<file path="src/rtl/lab1_pkg.sv">
// ============================================================================
// Module : lab1_pkg
// Brief  : Shared types and constants for the lab-function sweep block.
// Rev    : 1.0  initial release
// ============================================================================
`default_nettype none

package lab1_pkg;

  localparam int VEC_W   = 4;
  localparam int NUM_VEC = 16;

  // bit i = f({x1,x2,x3,x4} = i) for f = x1'x2'x3' + x1'x3'x4 + x1x2x4' + x2x3
  localparam logic [NUM_VEC-1:0] F_GOLDEN = 16'hD0E3;

  typedef enum logic [2:0] {
    ST_IDLE   = 3'd0,
    ST_APPLY  = 3'd1,
    ST_SETTLE = 3'd2,
    ST_SAMPLE = 3'd3,
    ST_DONE   = 3'd4
  } sweep_state_t;

endpackage

`default_nettype wire

</file>
<file path="src/rtl/lab_func_sweeper_if.sv">
// ============================================================================
// Module : lab_func_sweeper_if
// Brief  : Controller and evaluator signal bundle for the lab-function sweeper.
// Rev    : 1.0  initial release
// ============================================================================
`default_nettype none

interface lab_func_sweeper_if;
  import lab1_pkg::*;

  logic               start;
  logic               abort;
  logic [VEC_W-1:0]   vec_out;
  logic               f_nand;
  logic               f_nor;
  logic               busy;
  logic               done;
  logic               pass;
  logic [NUM_VEC-1:0] truth_nand;
  logic [NUM_VEC-1:0] truth_nor;
  logic [4:0]         mismatch_cnt;
  logic               fail_valid;
  logic [VEC_W-1:0]   first_fail_idx;

  // master: the sweeper itself
  modport master (
    input  start, abort, f_nand, f_nor,
    output vec_out, busy, done, pass, truth_nand, truth_nor,
           mismatch_cnt, fail_valid, first_fail_idx
  );

  // slave: test controller plus evaluators
  modport slave (
    output start, abort, f_nand, f_nor,
    input  vec_out, busy, done, pass, truth_nand, truth_nor,
           mismatch_cnt, fail_valid, first_fail_idx
  );

endinterface

`default_nettype wire

</file>
<file path="src/rtl/lab_func_sweeper.sv">
// ============================================================================
// Module : lab_func_sweeper
// Brief  : Drives all 16 vectors to NAND/NOR evaluators, samples after a
//          settle delay and checks both truth tables against the golden one.
// Rev    : 1.0  initial release
// ============================================================================
`default_nettype none

module lab_func_sweeper
  import lab1_pkg::*;
#(
  parameter int unsigned        SETTLE_CYCLES = 1,
  parameter logic [NUM_VEC-1:0] EXPECTED      = F_GOLDEN
) (
  input  logic               clk,
  input  logic               rst_n,
  lab_func_sweeper_if.master bus
);

  localparam int CNT_W = (SETTLE_CYCLES > 0) ? $clog2(SETTLE_CYCLES + 1) : 1;

  sweep_state_t       state_q,      state_d;
  logic [VEC_W-1:0]   idx_q,        idx_d;
  logic [CNT_W-1:0]   cnt_q,        cnt_d;
  logic [NUM_VEC-1:0] truth_nand_q, truth_nand_d;
  logic [NUM_VEC-1:0] truth_nor_q,  truth_nor_d;
  logic [4:0]         mm_cnt_q,     mm_cnt_d;
  logic               fail_valid_q, fail_valid_d;
  logic [VEC_W-1:0]   ffi_q,        ffi_d;
  logic               pass_q,       pass_d;
  logic               vec_fail;

  always_ff @(posedge clk) begin
    if (!rst_n) begin
      state_q      <= ST_IDLE;
      idx_q        <= '0;
      cnt_q        <= '0;
      truth_nand_q <= '0;
      truth_nor_q  <= '0;
      mm_cnt_q     <= '0;
      fail_valid_q <= 1'b0;
      ffi_q        <= '0;
      pass_q       <= 1'b0;
    end else begin
      state_q      <= state_d;
      idx_q        <= idx_d;
      cnt_q        <= cnt_d;
      truth_nand_q <= truth_nand_d;
      truth_nor_q  <= truth_nor_d;
      mm_cnt_q     <= mm_cnt_d;
      fail_valid_q <= fail_valid_d;
      ffi_q        <= ffi_d;
      pass_q       <= pass_d;
    end
  end

  always_comb begin
    state_d      = state_q;
    idx_d        = idx_q;
    cnt_d        = cnt_q;
    truth_nand_d = truth_nand_q;
    truth_nor_d  = truth_nor_q;
    mm_cnt_d     = mm_cnt_q;
    fail_valid_d = fail_valid_q;
    ffi_d        = ffi_q;
    pass_d       = pass_q;
    vec_fail     = (bus.f_nand != EXPECTED[idx_q]) || (bus.f_nor != EXPECTED[idx_q]);

    case (state_q)
      ST_IDLE: begin
        if (bus.start) begin
          state_d      = ST_APPLY;
          idx_d        = '0;
          truth_nand_d = '0;
          truth_nor_d  = '0;
          mm_cnt_d     = '0;
          fail_valid_d = 1'b0;
          ffi_d        = '0;
          pass_d       = 1'b0;
        end
      end

      ST_APPLY: begin
        cnt_d = CNT_W'(SETTLE_CYCLES);
        if (bus.abort)
          state_d = ST_IDLE;
        else
          state_d = (SETTLE_CYCLES == 0) ? ST_SAMPLE : ST_SETTLE;
      end

      ST_SETTLE: begin
        if (bus.abort)
          state_d = ST_IDLE;
        else if (cnt_q <= CNT_W'(1))
          state_d = ST_SAMPLE;
        else
          cnt_d = cnt_q - CNT_W'(1);
      end

      ST_SAMPLE: begin
        // an aborted sample is dropped entirely, tables stay as they were
        if (bus.abort) begin
          state_d = ST_IDLE;
        end else begin
          truth_nand_d[idx_q] = bus.f_nand;
          truth_nor_d[idx_q]  = bus.f_nor;
          if (vec_fail) begin
            mm_cnt_d = mm_cnt_q + 5'd1;
            if (!fail_valid_q) begin
              fail_valid_d = 1'b1;
              ffi_d        = idx_q;
            end
          end
          if (idx_q == VEC_W'(NUM_VEC - 1)) begin
            state_d = ST_DONE;
          end else begin
            idx_d   = idx_q + VEC_W'(1);
            state_d = ST_APPLY;
          end
        end
      end

      ST_DONE: begin
        pass_d  = (mm_cnt_q == 5'd0);
        state_d = ST_IDLE;
      end

      default: state_d = ST_IDLE;
    endcase
  end

  assign bus.busy           = (state_q != ST_IDLE);
  assign bus.done           = (state_q == ST_DONE);
  assign bus.vec_out        = (state_q == ST_APPLY || state_q == ST_SETTLE ||
                               state_q == ST_SAMPLE) ? idx_q : '0;
  assign bus.pass           = pass_q;
  assign bus.truth_nand     = truth_nand_q;
  assign bus.truth_nor      = truth_nor_q;
  assign bus.mismatch_cnt   = mm_cnt_q;
  assign bus.fail_valid     = fail_valid_q;
  assign bus.first_fail_idx = ffi_q;

endmodule

`default_nettype wire

</file>
<file path="src/flat_wrapper.sv">
// flat-port wrapper written by rule: the top's interface ports become plain ports
module lab_func_sweeper_flat import lab1_pkg::*;
#(
  parameter int unsigned        SETTLE_CYCLES = 1,
  parameter logic [NUM_VEC-1:0] EXPECTED      = F_GOLDEN
)
  (clk, rst_n, bus_start, bus_abort, bus_f_nand, bus_f_nor, bus_vec_out, bus_busy, bus_done, bus_pass, bus_truth_nand, bus_truth_nor, bus_mismatch_cnt, bus_fail_valid, bus_first_fail_idx);
  lab_func_sweeper_if bus_i ();
  input  logic clk;
  input  logic rst_n;
  input wire logic [$bits(bus_i.start)-1:0] bus_start;
  input wire logic [$bits(bus_i.abort)-1:0] bus_abort;
  input wire logic [$bits(bus_i.f_nand)-1:0] bus_f_nand;
  input wire logic [$bits(bus_i.f_nor)-1:0] bus_f_nor;
  output wire logic [$bits(bus_i.vec_out)-1:0] bus_vec_out;
  output wire logic [$bits(bus_i.busy)-1:0] bus_busy;
  output wire logic [$bits(bus_i.done)-1:0] bus_done;
  output wire logic [$bits(bus_i.pass)-1:0] bus_pass;
  output wire logic [$bits(bus_i.truth_nand)-1:0] bus_truth_nand;
  output wire logic [$bits(bus_i.truth_nor)-1:0] bus_truth_nor;
  output wire logic [$bits(bus_i.mismatch_cnt)-1:0] bus_mismatch_cnt;
  output wire logic [$bits(bus_i.fail_valid)-1:0] bus_fail_valid;
  output wire logic [$bits(bus_i.first_fail_idx)-1:0] bus_first_fail_idx;
  assign bus_i.start = bus_start;
  assign bus_i.abort = bus_abort;
  assign bus_i.f_nand = bus_f_nand;
  assign bus_i.f_nor = bus_f_nor;
  assign bus_vec_out = bus_i.vec_out;
  assign bus_busy = bus_i.busy;
  assign bus_done = bus_i.done;
  assign bus_pass = bus_i.pass;
  assign bus_truth_nand = bus_i.truth_nand;
  assign bus_truth_nor = bus_i.truth_nor;
  assign bus_mismatch_cnt = bus_i.mismatch_cnt;
  assign bus_fail_valid = bus_i.fail_valid;
  assign bus_first_fail_idx = bus_i.first_fail_idx;
  lab_func_sweeper #(.SETTLE_CYCLES(SETTLE_CYCLES), .EXPECTED(EXPECTED)) u_core (.clk(clk), .rst_n(rst_n), .bus(bus_i));
endmodule
</file>
<file path="config.mk">
export PLATFORM = asap7
export DESIGN_NAME = lab_func_sweeper_flat
export DESIGN_NICKNAME = d
export VERILOG_FILES = /design/src/rtl/lab1_pkg.sv /design/src/rtl/lab_func_sweeper_if.sv /design/src/rtl/lab_func_sweeper.sv /design/src/flat_wrapper.sv
export SDC_FILE = /design/constraint.sdc
export NUM_CORES = 1
export LEC_CHECK = 0
export BUFFER_PORTS_ARGS = -buffer_cell BUFx2_ASAP7_75t_R
export CAP_MARGIN = 20
export CORE_AREA = 1 1 9.6 9.8
export CORNER = TC
export DETAILED_ROUTE_END_ITERATION = 8
export DIE_AREA = 0 0 10.6 10.8
export HOLD_SLACK_MARGIN = 2.0
export PLACE_DENSITY = 0.78
export SLEW_MARGIN = 20
export SYNTH_ARGS = -nofsm -noshare
export SYNTH_HDL_FRONTEND = slang
export SYNTH_SLANG_ARGS = --single-unit
</file>
<file path="constraint.sdc">
# times in ps, capacitances in fF
create_clock -name clk -period 520 [get_ports clk]
set_input_delay 78 -clock clk [delete_from_list [all_inputs] [get_ports clk]]
set_output_delay 78 -clock clk [all_outputs]
set_load 5 [all_outputs]
</file>
# After elaboration in Yosys (flattened, before gate mapping)

Memories as Yosys holds them, arrays and structs flattened. A register that Yosys moved wholly into a read port is not among the register bits.
Index checks and enable logic that the tools add are counted.

Flip-flop bits (word level): 50
Bits in read-only memories: 16
Output and inout bits: 49
Logic and storage cells: 75
Memories kept: 1

Memories:

| memory           | depth | bits a word | read ports | clocked after memory_dff | wr ports | RTL line               | text |
|---|---|---|---|---|---|---|---|
| (name not given) | 16    | 1           | 1          | 1                        | 0        | lab_func_sweeper.sv:67 | `vec_fail = (bus.f_nand != EXPECTED[idx_q]) \|\| (bus.f_nor != EXPECTED[idx_q]);` |

$add $sub $neg: 2
$lt $le $gt $ge: 2
Equality and inequality tests: 12
Muxes and demuxes: 36
Reduce and logical (&&, ||, !) cells: 14

Operators with widths:

| operator                                                                      | count |
|---|---|
| 16-bit case mux with 2 select lines                                           | 2 |
| 16-bit two-way mux                                                            | 3 |
| 4-bit two-way mux                                                             | 9 |
| 16-bit bitwise mux                                                            | 2 |
| 4-bit case mux with 2 select lines                                            | 2 |
| 5-bit two-way mux                                                             | 3 |
| 3-bit case mux with 4 select lines                                            | 1 |
| 5-bit case mux with 2 select lines                                            | 1 |
| 3-bit two-way mux                                                             | 3 |
| 2-bit != test (second input constant)                                         | 4 |
| 4-bit AND reduction                                                           | 2 |
| 3-bit by 2-bit equality test with 1-bit output (second input constant)        | 2 |
| 5-bit by 1-bit adder with 5-bit output (second input constant)                | 1 |
| 5-bit zero test                                                               | 1 |
| 4-bit by 5-bit less-than comparator with 1-bit output (second input constant) | 1 |
| 1-bit two-way mux                                                             | 5 |
| 5-bit AND reduction                                                           | 1 |
| 4-bit by 1-bit adder with 4-bit output (second input constant)                | 1 |
| 1-bit demux with 4-bit select                                                 | 1 |
| 4-bit equality test (second input constant)                                   | 1 |
| 4-bit by 1-bit >= comparator with 1-bit output (second input constant)        | 1 |
| 2-bit two-way mux                                                             | 2 |
| 1-bit case mux with 2 select lines                                            | 2 |
| 2-bit nonzero test                                                            | 2 |
| 10 further kinds                                                              | 13 |

# Logic depth before layout (Yosys ltp)

Gate-level depths: netlist (run 1).

Depth after elaboration: 7
Gate-level depth with buffers: 7
Depth with buffers taken out: 5

# Least setup slack after synthesis (run 1)

Ideal clock, no wire load.

Path kind: input-to-reg
From: input bus_abort
To: register u_core.truth_nand_q[13] (netlist: u_core.bus.truth_nand[13])
Arrival time: 227.3 ps
Setup slack: 271.7 ps
Stages on the path: 5
Path through: OR3x1 -> AO21x2 -> BUFx6f -> OR4x1 -> OAI21x1

Longest elaborated chain between the ends: 2

RTL lines:

| item                          | RTL line               | text |
|---|---|---|
| from (decl)                   | flat_wrapper.sv:12     | `input wire logic [$bits(bus_i.abort)-1:0] bus_abort;` |
| 2-bit != test (no line)       | n/a                    |  |
| 3-bit AND reduction (no line) | n/a                    |  |
| to (signal assigned)          | lab_func_sweeper.sv:48 | `truth_nand_q <= truth_nand_d;` |
| to (decl)                     | lab_func_sweeper.sv:25 | `logic [NUM_VEC-1:0] truth_nand_q, truth_nand_d;` |

Every way passes these cells.
A chain may end at the register's enable or synchronous reset.

# Final worst setup path (run 1)

From: register u_core.idx_q[1]
To: output bus_vec_out[1]

Longest elaborated chain between the ends: 1

RTL lines:

| item                   | RTL line                | text |
|---|---|---|
| from (decl)            | lab_func_sweeper.sv:23  | `logic [VEC_W-1:0] idx_q, idx_d;` |
| from (signal assigned) | lab_func_sweeper.sv:46  | `idx_q <= idx_d;` |
| 4-bit two-way mux      | lab_func_sweeper.sv:135 | `state_q == ST_SAMPLE) ? idx_q : '0;` |
| to (decl)              | flat_wrapper.sv:15      | `output wire logic [$bits(bus_i.vec_out)-1:0] bus_vec_out;` |

Every way passes these cells.

==> reports/results.tsv, run 1 <==
metric	value	unit
die_w	10.6	um
layout-drive-gt1-share	30.8	%
timing.hold.ws	42.4	ps
synth_cell_types	29	
dieArea	114	um2
post-synth-top-area-fraction	37.9	%
outcome	finished, final reports clean	
cts_tree	done	
timing.setup.tns	0	ps
worstSetupPathType	reg2out	
endpoint_kind	primary output	
cts_buffer_depth	2	
fp.dieH	10.8	um
rsz0062_at_grt	false	
gp_congestion	0.546	
drt_pass1_iterations	4	
syn-num-nets	332	
syn2layout_area_growth	12.6	%
final_max_slew_viol_count	0	
m4WireLength	74	um
n_antenna_cell	0	
seq_power_share	58.1	%
nFillCells	431	
register_area	14.9	um2
syn-cell-area	39.3	um2
synthTopCellsByArea	DFFHQNx1 (38%), AND2x2 (7.6%), OAI22x1 (6.7%)	
hold_path_class	in2reg	
wl_m3	348	um
htree_levels	2	
rrSetupSlack	221	ps
grt_pass1_wl	1190	um
power_frac_comb	8.9	%
synth_most_common_cell	INVx1	
synthArstFlopShare	0	%
cts_root_buf	BUFx2	
syn_avg_cell_area	0.120	um2
port_buffers	54	
clock-sinks	51	
ys.flop_type	DFFHQNx1	
switchingPower	0.0496	mW
finalCritPeriodShare	72.8	%
fin_crit	379	ps
start_util	53.3	%
skew	5.62	ps
p_leak	42.8	nW
drt-initial-drc-count	34	
wirelength	728	um
vias	2848	
top_layer	M5	
grt_pass1_vias	2649	
m2_length	280	um
seq_area_frac_synth	37.9	%
arrival	301	ps
ir_drop	1.59	mV
clk_latency	57	ps
path_max_fanout	15	
nNetsFinal	373	
multi_input_area	20.2	um2
route.detailed.drc	0	
slew_headroom	54.8	%
required	442	ps
finalPower	0.201	mW
viasPerCell	6.61	
p_per_area	4540	nW/um2
routedWlPerCell	1.69	um
synth_cells	326	
worstRegToRegCells	5	
grt_overflow	0	
whs_path_depth	3	
intPower	0.151	mW
cts_buffers	5	
placed_cell_area	43.3	um2
grt_max_degree	36	
pwr-share-clk	33.0	%
grt.total_usage	7.97	%
final_cell_area	44.2	um2
clk_pin_slew_worst_paths	45	ps
finalHoldViolations	0	
instances_no_fill	431	
core	73.7	um2
sw_frac_of_total	24.7	%
setup_viol	0	
hold_buffers	0	
ant_nets	0	
ctsResizeCount	0	
detailed_place_hpwl	551	um
fmax	2640	MHz
io_pins	55	
tightest_slew	145	ps
synth-seq-cells	51	
yosysTopAreaCell	DFFHQNx1	
yosysWarningCount	1	
cap_violations	0	
cts_setup_buffers	0	
dp.cells	424	
netlist_top_cells_count	INVx1 (57), DFFHQNx1 (51), AND2x2 (34), OR3x1 (25), AO21x1 (21)	
critPathLaunchType	flip-flop	
rows	32	
-- path summary, 6_finish.rpt --
kind / startpoint / end
worst min register to register: u_core.bus.truth_nor[13]$_SDFFE_PN0P_ / u_core.bus.truth_nor[13]$_SDFFE_PN0P_
worst max-delay path: u_core.idx_q[1]$_SDFFE_PN0P_ / bus_vec_out[1]
worst max register to register: u_core.idx_q[1]$_SDFFE_PN0P_ / u_core.bus.truth_nand[9]$_SDFFE_PN0P_
worst min-delay path: bus_abort / u_core.state_q[1]$_SDFFE_PN0P_
-- stage by stage --
step                util (%)  setup WS, ps
floorplan                  -           272
global placement        58.8           209
detailed placement      58.8           205
CTS                     60.0           141
global route            60.0           128
finish                  60.0           141
-- layout make-up --
cell class	count	share of cell area (%)
Multi-Input combinational cell	198	45.6
Sequential cell	51	33.6
Timing Repair Buffer	54	8.90
Inverter	57	5.64
Tap cell	64	4.22
Clock buffer	6	1.81
Clock inverter	1	0.165
-- registers in the layout, summed over array words and instances, names as in the netlist, named ones only --
signal,count
u_core.idx_q,4
u_core.bus.fail_valid,1
u_core.bus.pass,1
u_core.bus.truth_nor,16
u_core.bus.first_fail_idx,4
u_core.state_q,3
u_core.bus.truth_nand,16
u_core.bus.mismatch_cnt,5
-- routing by layer --
| layer | vias up | track usage, % |
|---|---|---|
| M5 | 0 | 2.30 |
| M2 | 1499 | 17.2 |
| M3 | 141 | 16.1 |
| M6 | 0 | 0 |
| M7 | - | 0 |
| M4 | 29 | 3.14 |
| M1 | 1179 | - |
-- power by group through the flow --
stage | Sequential, mW | Clock (mW) | Combinational [mW]
2_1_floorplan | 0.121 | 0 | 0.0172
3_3_place_gp | 0.122 | 0 | 0.0177
3_5_place_dp | 0.122 | 0 | 0.0179
4_1_cts | 0.117 | 0.0672 | 0.0179
5_1_grt | 0.117 | 0.0694 | 0.0188
6_report | 0.117 | 0.0662 | 0.0179
-- cells in the final DEF (no fill, tap or decap) --
cell type  count
AND2x2        34
AND3x1        14
AND3x4         1
AND4x1         8
AND5x1         2
AO21x1        21
AO21x2         1
AO221x1        2
AO32x1         8
AOI21x1        6
BUFx2         59
BUFx24         1
DFFHQNx1      51
INVx1         57
INVx3          1
NAND2x1        9
NAND2x2        2
NAND3x1        1
NOR2x1        12
OA211x2        4
OA21x2         5
OAI21x1       14
OAI22x1       18
OR2x2          4
OR3x1         25
OR4x1          4
OR5x1          2
XOR2x2         1
-- worst max-delay path, stage by stage (launching register included) --
cell and delay (ps):
DFFHQNx1 102, INVx1 72, AND3x1 40, BUFx2 29
-- cells by family (layout without fill, tap and decap cells) --
group / after synthesis / count (layout) / share of synthesized area [%]
buffers and inverters: 77 / 118 / 10.7
AND/OR/NAND/NOR: 118 / 118 / 27.8
AO/OA/AOI/OAI: 79 / 79 / 23.2
flip-flops: 51 / 51 / 37.9
XOR/XNOR: 1 / 1 / 0.408
Power figures use the tool's default switching activity.
==> run 2, diff against run 1 <==
- ABC_AREA: default -> 1
- CORE_AREA: 1 1 9.6 9.8 -> 1 1 10.4 10.6
- DIE_AREA: 0 0 10.6 10.8 -> 0 0 11.4 11.6
- PLACE_DENSITY: 0.78 -> 0.77
- clock period: 520 -> 335 ps (I/O delays scaled with it)
==> run 2 against run 1 <==
Hold slack worse by 27 ps. Sequential cell count unchanged. Cell area up 15%. Clock power up 66%. Sequential power up 57%. Final cell count up 16%. Worst setup slack worse by 120 ps. Utilization down 2.6 points. Largest cell class unchanged. Largest power group unchanged.
==> reports/results.tsv, run 2 <==
metric	value	unit	change
worstSetupPathType	reg2out		
core	88.3	um2	+20%
syn-num-nets	382		+15%
fp.dieH	11.6	um	+7.4%
ys.flop_type	DFFHQNx1		
route.detailed.drc	0		unchanged
layout_common_cells	NAND2x1 (85), INVx1 (59), BUFx2 (59)		
synth_cells	376		+15%
required	285	ps	-157 ps
synth-seq-cells	51		unchanged
grt.total_usage	7.52	%	-0.44 points
skew	6.46	ps	+0.833 ps
m2_length	319	um	+14%
critPathLaunchType	flip-flop		
syn2layout_area_growth	13.5	%	
hold_path_class	in2reg		
hold-path-endpoint	u_core.state_q[2]$_SDFFE_PN0P_		
hold_buffers	0		unchanged
io_pins	55		unchanged
cap_violations	0		unchanged
finalCritPeriodShare	94.7	%	
yosysTopAreaCell	DFFHQNx1		
dieArea	132	um2	+16%
tightest_slew	134	ps	-10.2 ps
final_max_slew_viol_count	0		unchanged
gp_congestion	0.530		-2.8%
timing.rr.end	u_core.bus.truth_nor[12]$_SDFFE_PN0P_		
port_buffers	54		unchanged
synthTopCellsByArea	DFFHQNx1 (33%), NAND2x1 (17%), AOI21x1 (14%)		
nNetsFinal	436		+17%
htree_levels	2		unchanged
synthArstFlopShare	0	%	unchanged
cts_tree	done		
syn_avg_cell_area	0.119	um2	-1.5%
detailed_place_hpwl	628	um	+14%
post-synth-top-area-fraction	33.3	%	-4.5 points
wirelength	793	um	+8.9%
routedWlPerCell	1.58	um	-6.3%
clk_latency	58	ps	about the same
cts_buffer_depth	2		unchanged
top_layer	M5		
path_max_fanout	10		-5
clk_pin_slew_worst_paths	47	ps	+2 ps
clock-sinks	51		unchanged
endpoint_kind	primary output		
finalHoldViolations	0		unchanged
whs_path_depth	3		unchanged
cts_buffers	5		unchanged
n_antenna_cell	0		unchanged
synth_fa_ha_area_share	0	%	unchanged
grt_pass1_wl	1340	um	+13%
fin_crit	317	ps	
grt_overflow	0		unchanged
drt_pass1_iterations	2		-2
grt_max_degree	23		-36%
timing.hold.ws	15.7	ps	-26.7 ps
seq_area_frac_synth	33.3	%	-4.5 points
netlist_top_cells_count	NAND2x1 (85), INVx1 (60), AOI21x1 (53), DFFHQNx1 (51), NOR2x1 (26)		
worstRegToRegCells	6		+1
rsz0062_at_grt	false		
rrSetupSlack	28	ps	-193 ps
p_per_area	6830	nW/um2	+51%
synth_comb_area_leader	simple AND/OR/NAND/NOR gates		
p_leak	46.5	nW	+8.7%
rows	35		+9.4%
die_w	11.4	um	+7.5%
fmax	3150	MHz	
synth_compound_area_share	21.9	%	-1.2 points
m4WireLength	63	um	-15%
arrival	267	ps	-34 ps
place_ws	38.9	ps	-166 ps
fin_ws	17.6	ps	-124 ps
synth_cell_types	30		+3.4%
ctsResizeCount	0		unchanged
cts_root_buf	BUFx2		
layout-drive-gt1-share	26.0	%	-4.8 points
wl_m3	384	um	+10%
drt-initial-drc-count	51		+50%
synth-simple-area-share	34.2	%	+6.4 points
synth_xor_area_share	0	%	-0.41 points
outcome	finished, final reports clean		
slew_headroom	58.0	%	+3.2 points
timing.setup.tns	0	ps	unchanged
layout.cells.most_common	NAND2x1		
viasPerCell	6.03		-8.8%
syn-cell-area	44.6	um2	+14%
grt_pass1_vias	2948		+11%
yosysWarningCount	1		unchanged
ir_drop	2.31	mV	+45%
synth_most_common_cell	NAND2x1		
cts_setup_buffers	0		unchanged
r2r_start	u_core.state_q[2]$_SDFFE_PN0P_		
start_util	50.5	%	-2.7 points
setup_viol	0		unchanged
vias	3019		+6.0%
ant_nets	0		unchanged
worstHoldStart	bus_abort		
==> run 2: cell types whose count changed in the layout (fill, tap and decap cells not counted), moves of 6 or more <==
cell / change
NAND2x2: +6
OR3x1: -23
NOR2x1: +14
AO21x1: -17
AND2x2: -24
AOI21x1: +47
NAND2x1: +76
OAI22x1: -18
AND4x1: -8
AO32x1: -8
==> run 2: logic make-up after synthesis <==
family,after synthesis
AOI/OAI and AO/OA,85
and+or+nand+nor,160
buffers and inverters,80
DFF,51
==> run 2: where the power goes <==
group	switching [mW]	leakage, nW	internal, mW
logic	0.0373	34.1	0.0147
clock network	0.0570	1.26	0.0527
registers	0.00291	11.2	0.181
total	0.0972	46.5	0.249
==> run 2: how the worst max path moves through the flow <==
stage	startpoint	endpoint	slack (ps)	cells after the start
6_report	u_core.idx_q[2]$_SDFFE_PN0P_	bus_vec_out[2]	18	4
2_1_floorplan	u_core.state_q[1]$_SDFFE_PN0P_	u_core.bus.mismatch_cnt[0]$_SDFFE_PN0P_	72	8
3_3_place_gp	u_core.state_q[2]$_SDFFE_PN0P_	u_core.bus.truth_nor[12]$_SDFFE_PN0P_	47	6
4_1_cts	u_core.idx_q[2]$_SDFFE_PN0P_	bus_vec_out[2]	18	4
3_5_place_dp	u_core.state_q[2]$_SDFFE_PN0P_	u_core.bus.truth_nor[12]$_SDFFE_PN0P_	39	6
5_1_grt	u_core.idx_q[2]$_SDFFE_PN0P_	bus_vec_out[2]	9	4
==> run 2: layout make-up <==
type                            count  area [um2]
Clock buffer                        8       0.977
Fill cell                         471        37.6
Inverter                           69        3.35
Multi-Input combinational cell    245        25.0
Sequential cell                    51        14.9
Tap cell                           70        2.04
Timing Repair Buffer               58        4.34
==> run 2: per-stage QoR <==
stage	cells	power [mW]	cell area (um2)	util (%)
floorplan	376	0.238	44.6	-
global placement	493	0.244	49.7	56.3
detailed placement	493	0.245	49.7	56.3
CTS	501	0.348	50.6	57.4
global route	501	0.354	50.6	57.4
finish	501	0.346	50.6	57.4
==> run 2: routing by layer <==
layer	up-vias	GRT usage, %
M7	-	0
M6	0	0
M5	0	2.06
M4	30	2.36
M3	125	15.2
M2	1594	16.9
M1	1270	-
==> run 2: critical path, cell delays in order (launching register included) <==
cell and delay (ps):
DFFHQNx1 78, BUFx3 39, INVx1 31, AND3x1 31, BUFx2 29
==> run 3, diff against run 2 <==
- CELL_PAD_IN_SITES_DETAIL_PLACEMENT: default -> 0
- CELL_PAD_IN_SITES_GLOBAL_PLACEMENT: default -> 2
- CORE_AREA: 1 1 10.4 10.6 -> 1 1 12.8 13
- CTS_BUF_LIST: default -> BUFx8_ASAP7_75t_R
- DIE_AREA: 0 0 11.4 11.6 -> 0 0 13.8 14
- PLACE_DENSITY: 0.77 -> default
- PLACE_DENSITY_LB_ADDON: default -> 0.1
==> run 3 against run 2 <==
Sequential power about the same. Clock-buffer cell count decreased by 3. Hold slack improved by 16 ps. Final cell count increased by 4.0%. Cell area increased by 1.6%. Total power increased by 2.4%. Via count about the same. Combinational power increased by 3%. First-iteration DRC count decreased by 49%. Sequential cell count unchanged. Critical endpoint is now u_core.bus.truth_nand[12]$_SDFFE_PN0P_. Largest power group unchanged.
==> reports/results.tsv, run 3 (same netlist as run 2, synthesis figures left out) <==
metric	value	unit	change
dp.cells	513		+4.1%
layout-drive-gt1-share	25.9	%	-0.12 points
clk_pin_slew_worst_paths	17	ps	-30 ps
hold_buffers	0		unchanged
grt.total_usage	6.32	%	-1.2 points
multi_input_area	25.0	um2	unchanged
drt-initial-drc-count	26		-49%
worstSetupPathType	reg2reg		
slew_headroom	56.4	%	-1.6 points
sw_frac_of_total	29.1	%	+1.0 points
skew	2.87	ps	-3.59 ps
intPower	0.251	mW	+0.92%
grt_pass1_wl	1520	um	+13%
final_max_slew_viol_count	0		unchanged
core	140	um2	+58%
finalPower	0.354	mW	+2.4%
p_per_area	6880	nW/um2	+0.78%
timing.hold.ws	31.8	ps	+16.2 ps
final_cell_area	51.4	um2	+1.6%
outcome	finished, final reports clean		
hold_path_class	in2reg		
ant_nets	0		unchanged
finalCritPeriodShare	88.9	%	-5.9 points
seq_power_share	52.4	%	-0.8 points
fin_util	36.8	%	-21 points
layout_common_cells	NAND2x1 (85), INVx1 (61), BUFx2 (54)		
port_buffers	54		unchanged
instances_no_fill	521		+4.0%
htree_levels	2		unchanged
ctsResizeCount	0		unchanged
start_util	31.9	%	-19 points
wirelength	945	um	+19%
fmax	3360	MHz	+6.6%
nFillCells	779		+65%
whs_path_depth	3		unchanged
path_buf_inv	1		-2
rsz0062_at_grt	false		
critPathLaunchType	flip-flop		
cp_top_family	simple AND/OR/NAND/NOR gates		
cp_cell_sequence	NAND3x1 -> NAND2x2 -> INVx4 -> NOR2x1 -> NAND2x1 -> AOI21x1		
fp.dieH	14	um	+21%
slowest_stage	DFFHQNx1		
route.detailed.drc	0		unchanged
gp_congestion	0.530		about the same
fin_ws	37.3	ps	+19.7 ps
worstSetupPathDepth	6		+2
clk_latency	51	ps	-8 ps
drt_pass1_iterations	3		+1
cpPeakStageDelay	92	ps	+14 ps
dieArea	193	um2	+46%
path_max_fanout	12		+2
grt_pass1_vias	2998		+1.7%
rows	44		+26%
cts_buffers	5		unchanged
fin_crit	298	ps	-19.7 ps
cts_setup_buffers	0		unchanged
detailed_place_hpwl	719	um	+15%
p_leak	47.1	nW	+1.2%
clock-sinks	51		unchanged
cts_buffer_depth	2		unchanged
arrival	333	ps	+66 ps
routedWlPerCell	1.81	um	+15%
grt_max_degree	23		unchanged
rrSetupSlack	37	ps	+9 ps
worstRegToRegCells	6		unchanged
power_frac_comb	15.1	%	about the same
place_ws	37.6	ps	-1.29 ps
setup_viol	0		unchanged
cts_root_buf	BUFx8		
n_antenna_cell	0		unchanged
placed_cell_area	50.4	um2	+1.5%
ir_drop	1.90	mV	-18%
nNetsFinal	438		+0.46%
viasPerCell	5.80		-3.8%
timing.setup.tns	0	ps	unchanged
required	371	ps	+86 ps
layout.cells.most_common	NAND2x1		
cap_violations	0		unchanged
vias	3021		+0.066%
cts_tree	done		
endpoint_kind	flip-flop		
die_w	13.8	um	+21%
switchingPower	0.103	mW	+6.1%
io_pins	55		unchanged
finalHoldViolations	0		unchanged
register_area	14.9	um2	unchanged
grt_overflow	0		unchanged
syn2layout_area_growth	15.3	%	
tightest_slew	139	ps	+4.98 ps
pwr-share-clk	32.5	%	+0.8 points
run 3: changes by cell type in the layout (fill, tap and decap cells not counted), sizes merged:
cell / previous run / this run
BUF: 66 / 65
INV: 69 / 72
run 3: final timing paths:
kind	start	end
setup / recovery	u_core.state_q[2]$_SDFFE_PN0P_	u_core.bus.truth_nand[12]$_SDFFE_PN0P_
setup reg to reg	u_core.state_q[2]$_SDFFE_PN0P_	u_core.bus.truth_nand[12]$_SDFFE_PN0P_
hold / removal	bus_abort	u_core.state_q[2]$_SDFFE_PN0P_
hold reg to reg	u_core.bus.truth_nor[9]$_SDFFE_PN0P_	u_core.bus.truth_nor[9]$_SDFFE_PN0P_
run 3: power by group through the flow:
| stage | Clock, mW | Sequential (mW) | Combinational, mW |
|---|---|---|---|
| 6_report | 0.115 | 0.185 | 0.0535 |
| 5_1_grt | 0.124 | 0.185 | 0.0568 |
| 4_1_cts | 0.119 | 0.185 | 0.0542 |
| 3_5_place_dp | 0 | 0.192 | 0.0541 |
| 3_3_place_gp | 0 | 0.192 | 0.0543 |
| 2_1_floorplan | 0 | 0.192 | 0.0460 |
run 3: worst min-delay path, stage by stage:
cell    delay, ps
BUFx2          13
INVx1          13
AND3x1         19
run 3: layer usage:
layer	up-vias	global-route usage (%)	share of wire, %	routed length (um)
M7	-	0	0	0
M2	1628	14.6	46	435
M6	0	0	0	0
M3	89	12.0	46	433
M1	1274	-	-	-
M4	30	2.30	4.9	46
M5	0	1.90	3.1	29
run 3: cell type report:
cell class	count	area share [%]
multi-input combinational	245	48.7
sequential	51	28.9
timing repair buffer	60	8.90
inverter	69	6.52
tap	88	4.99
clock buffer	5	1.70
clock inverter	3	0.283
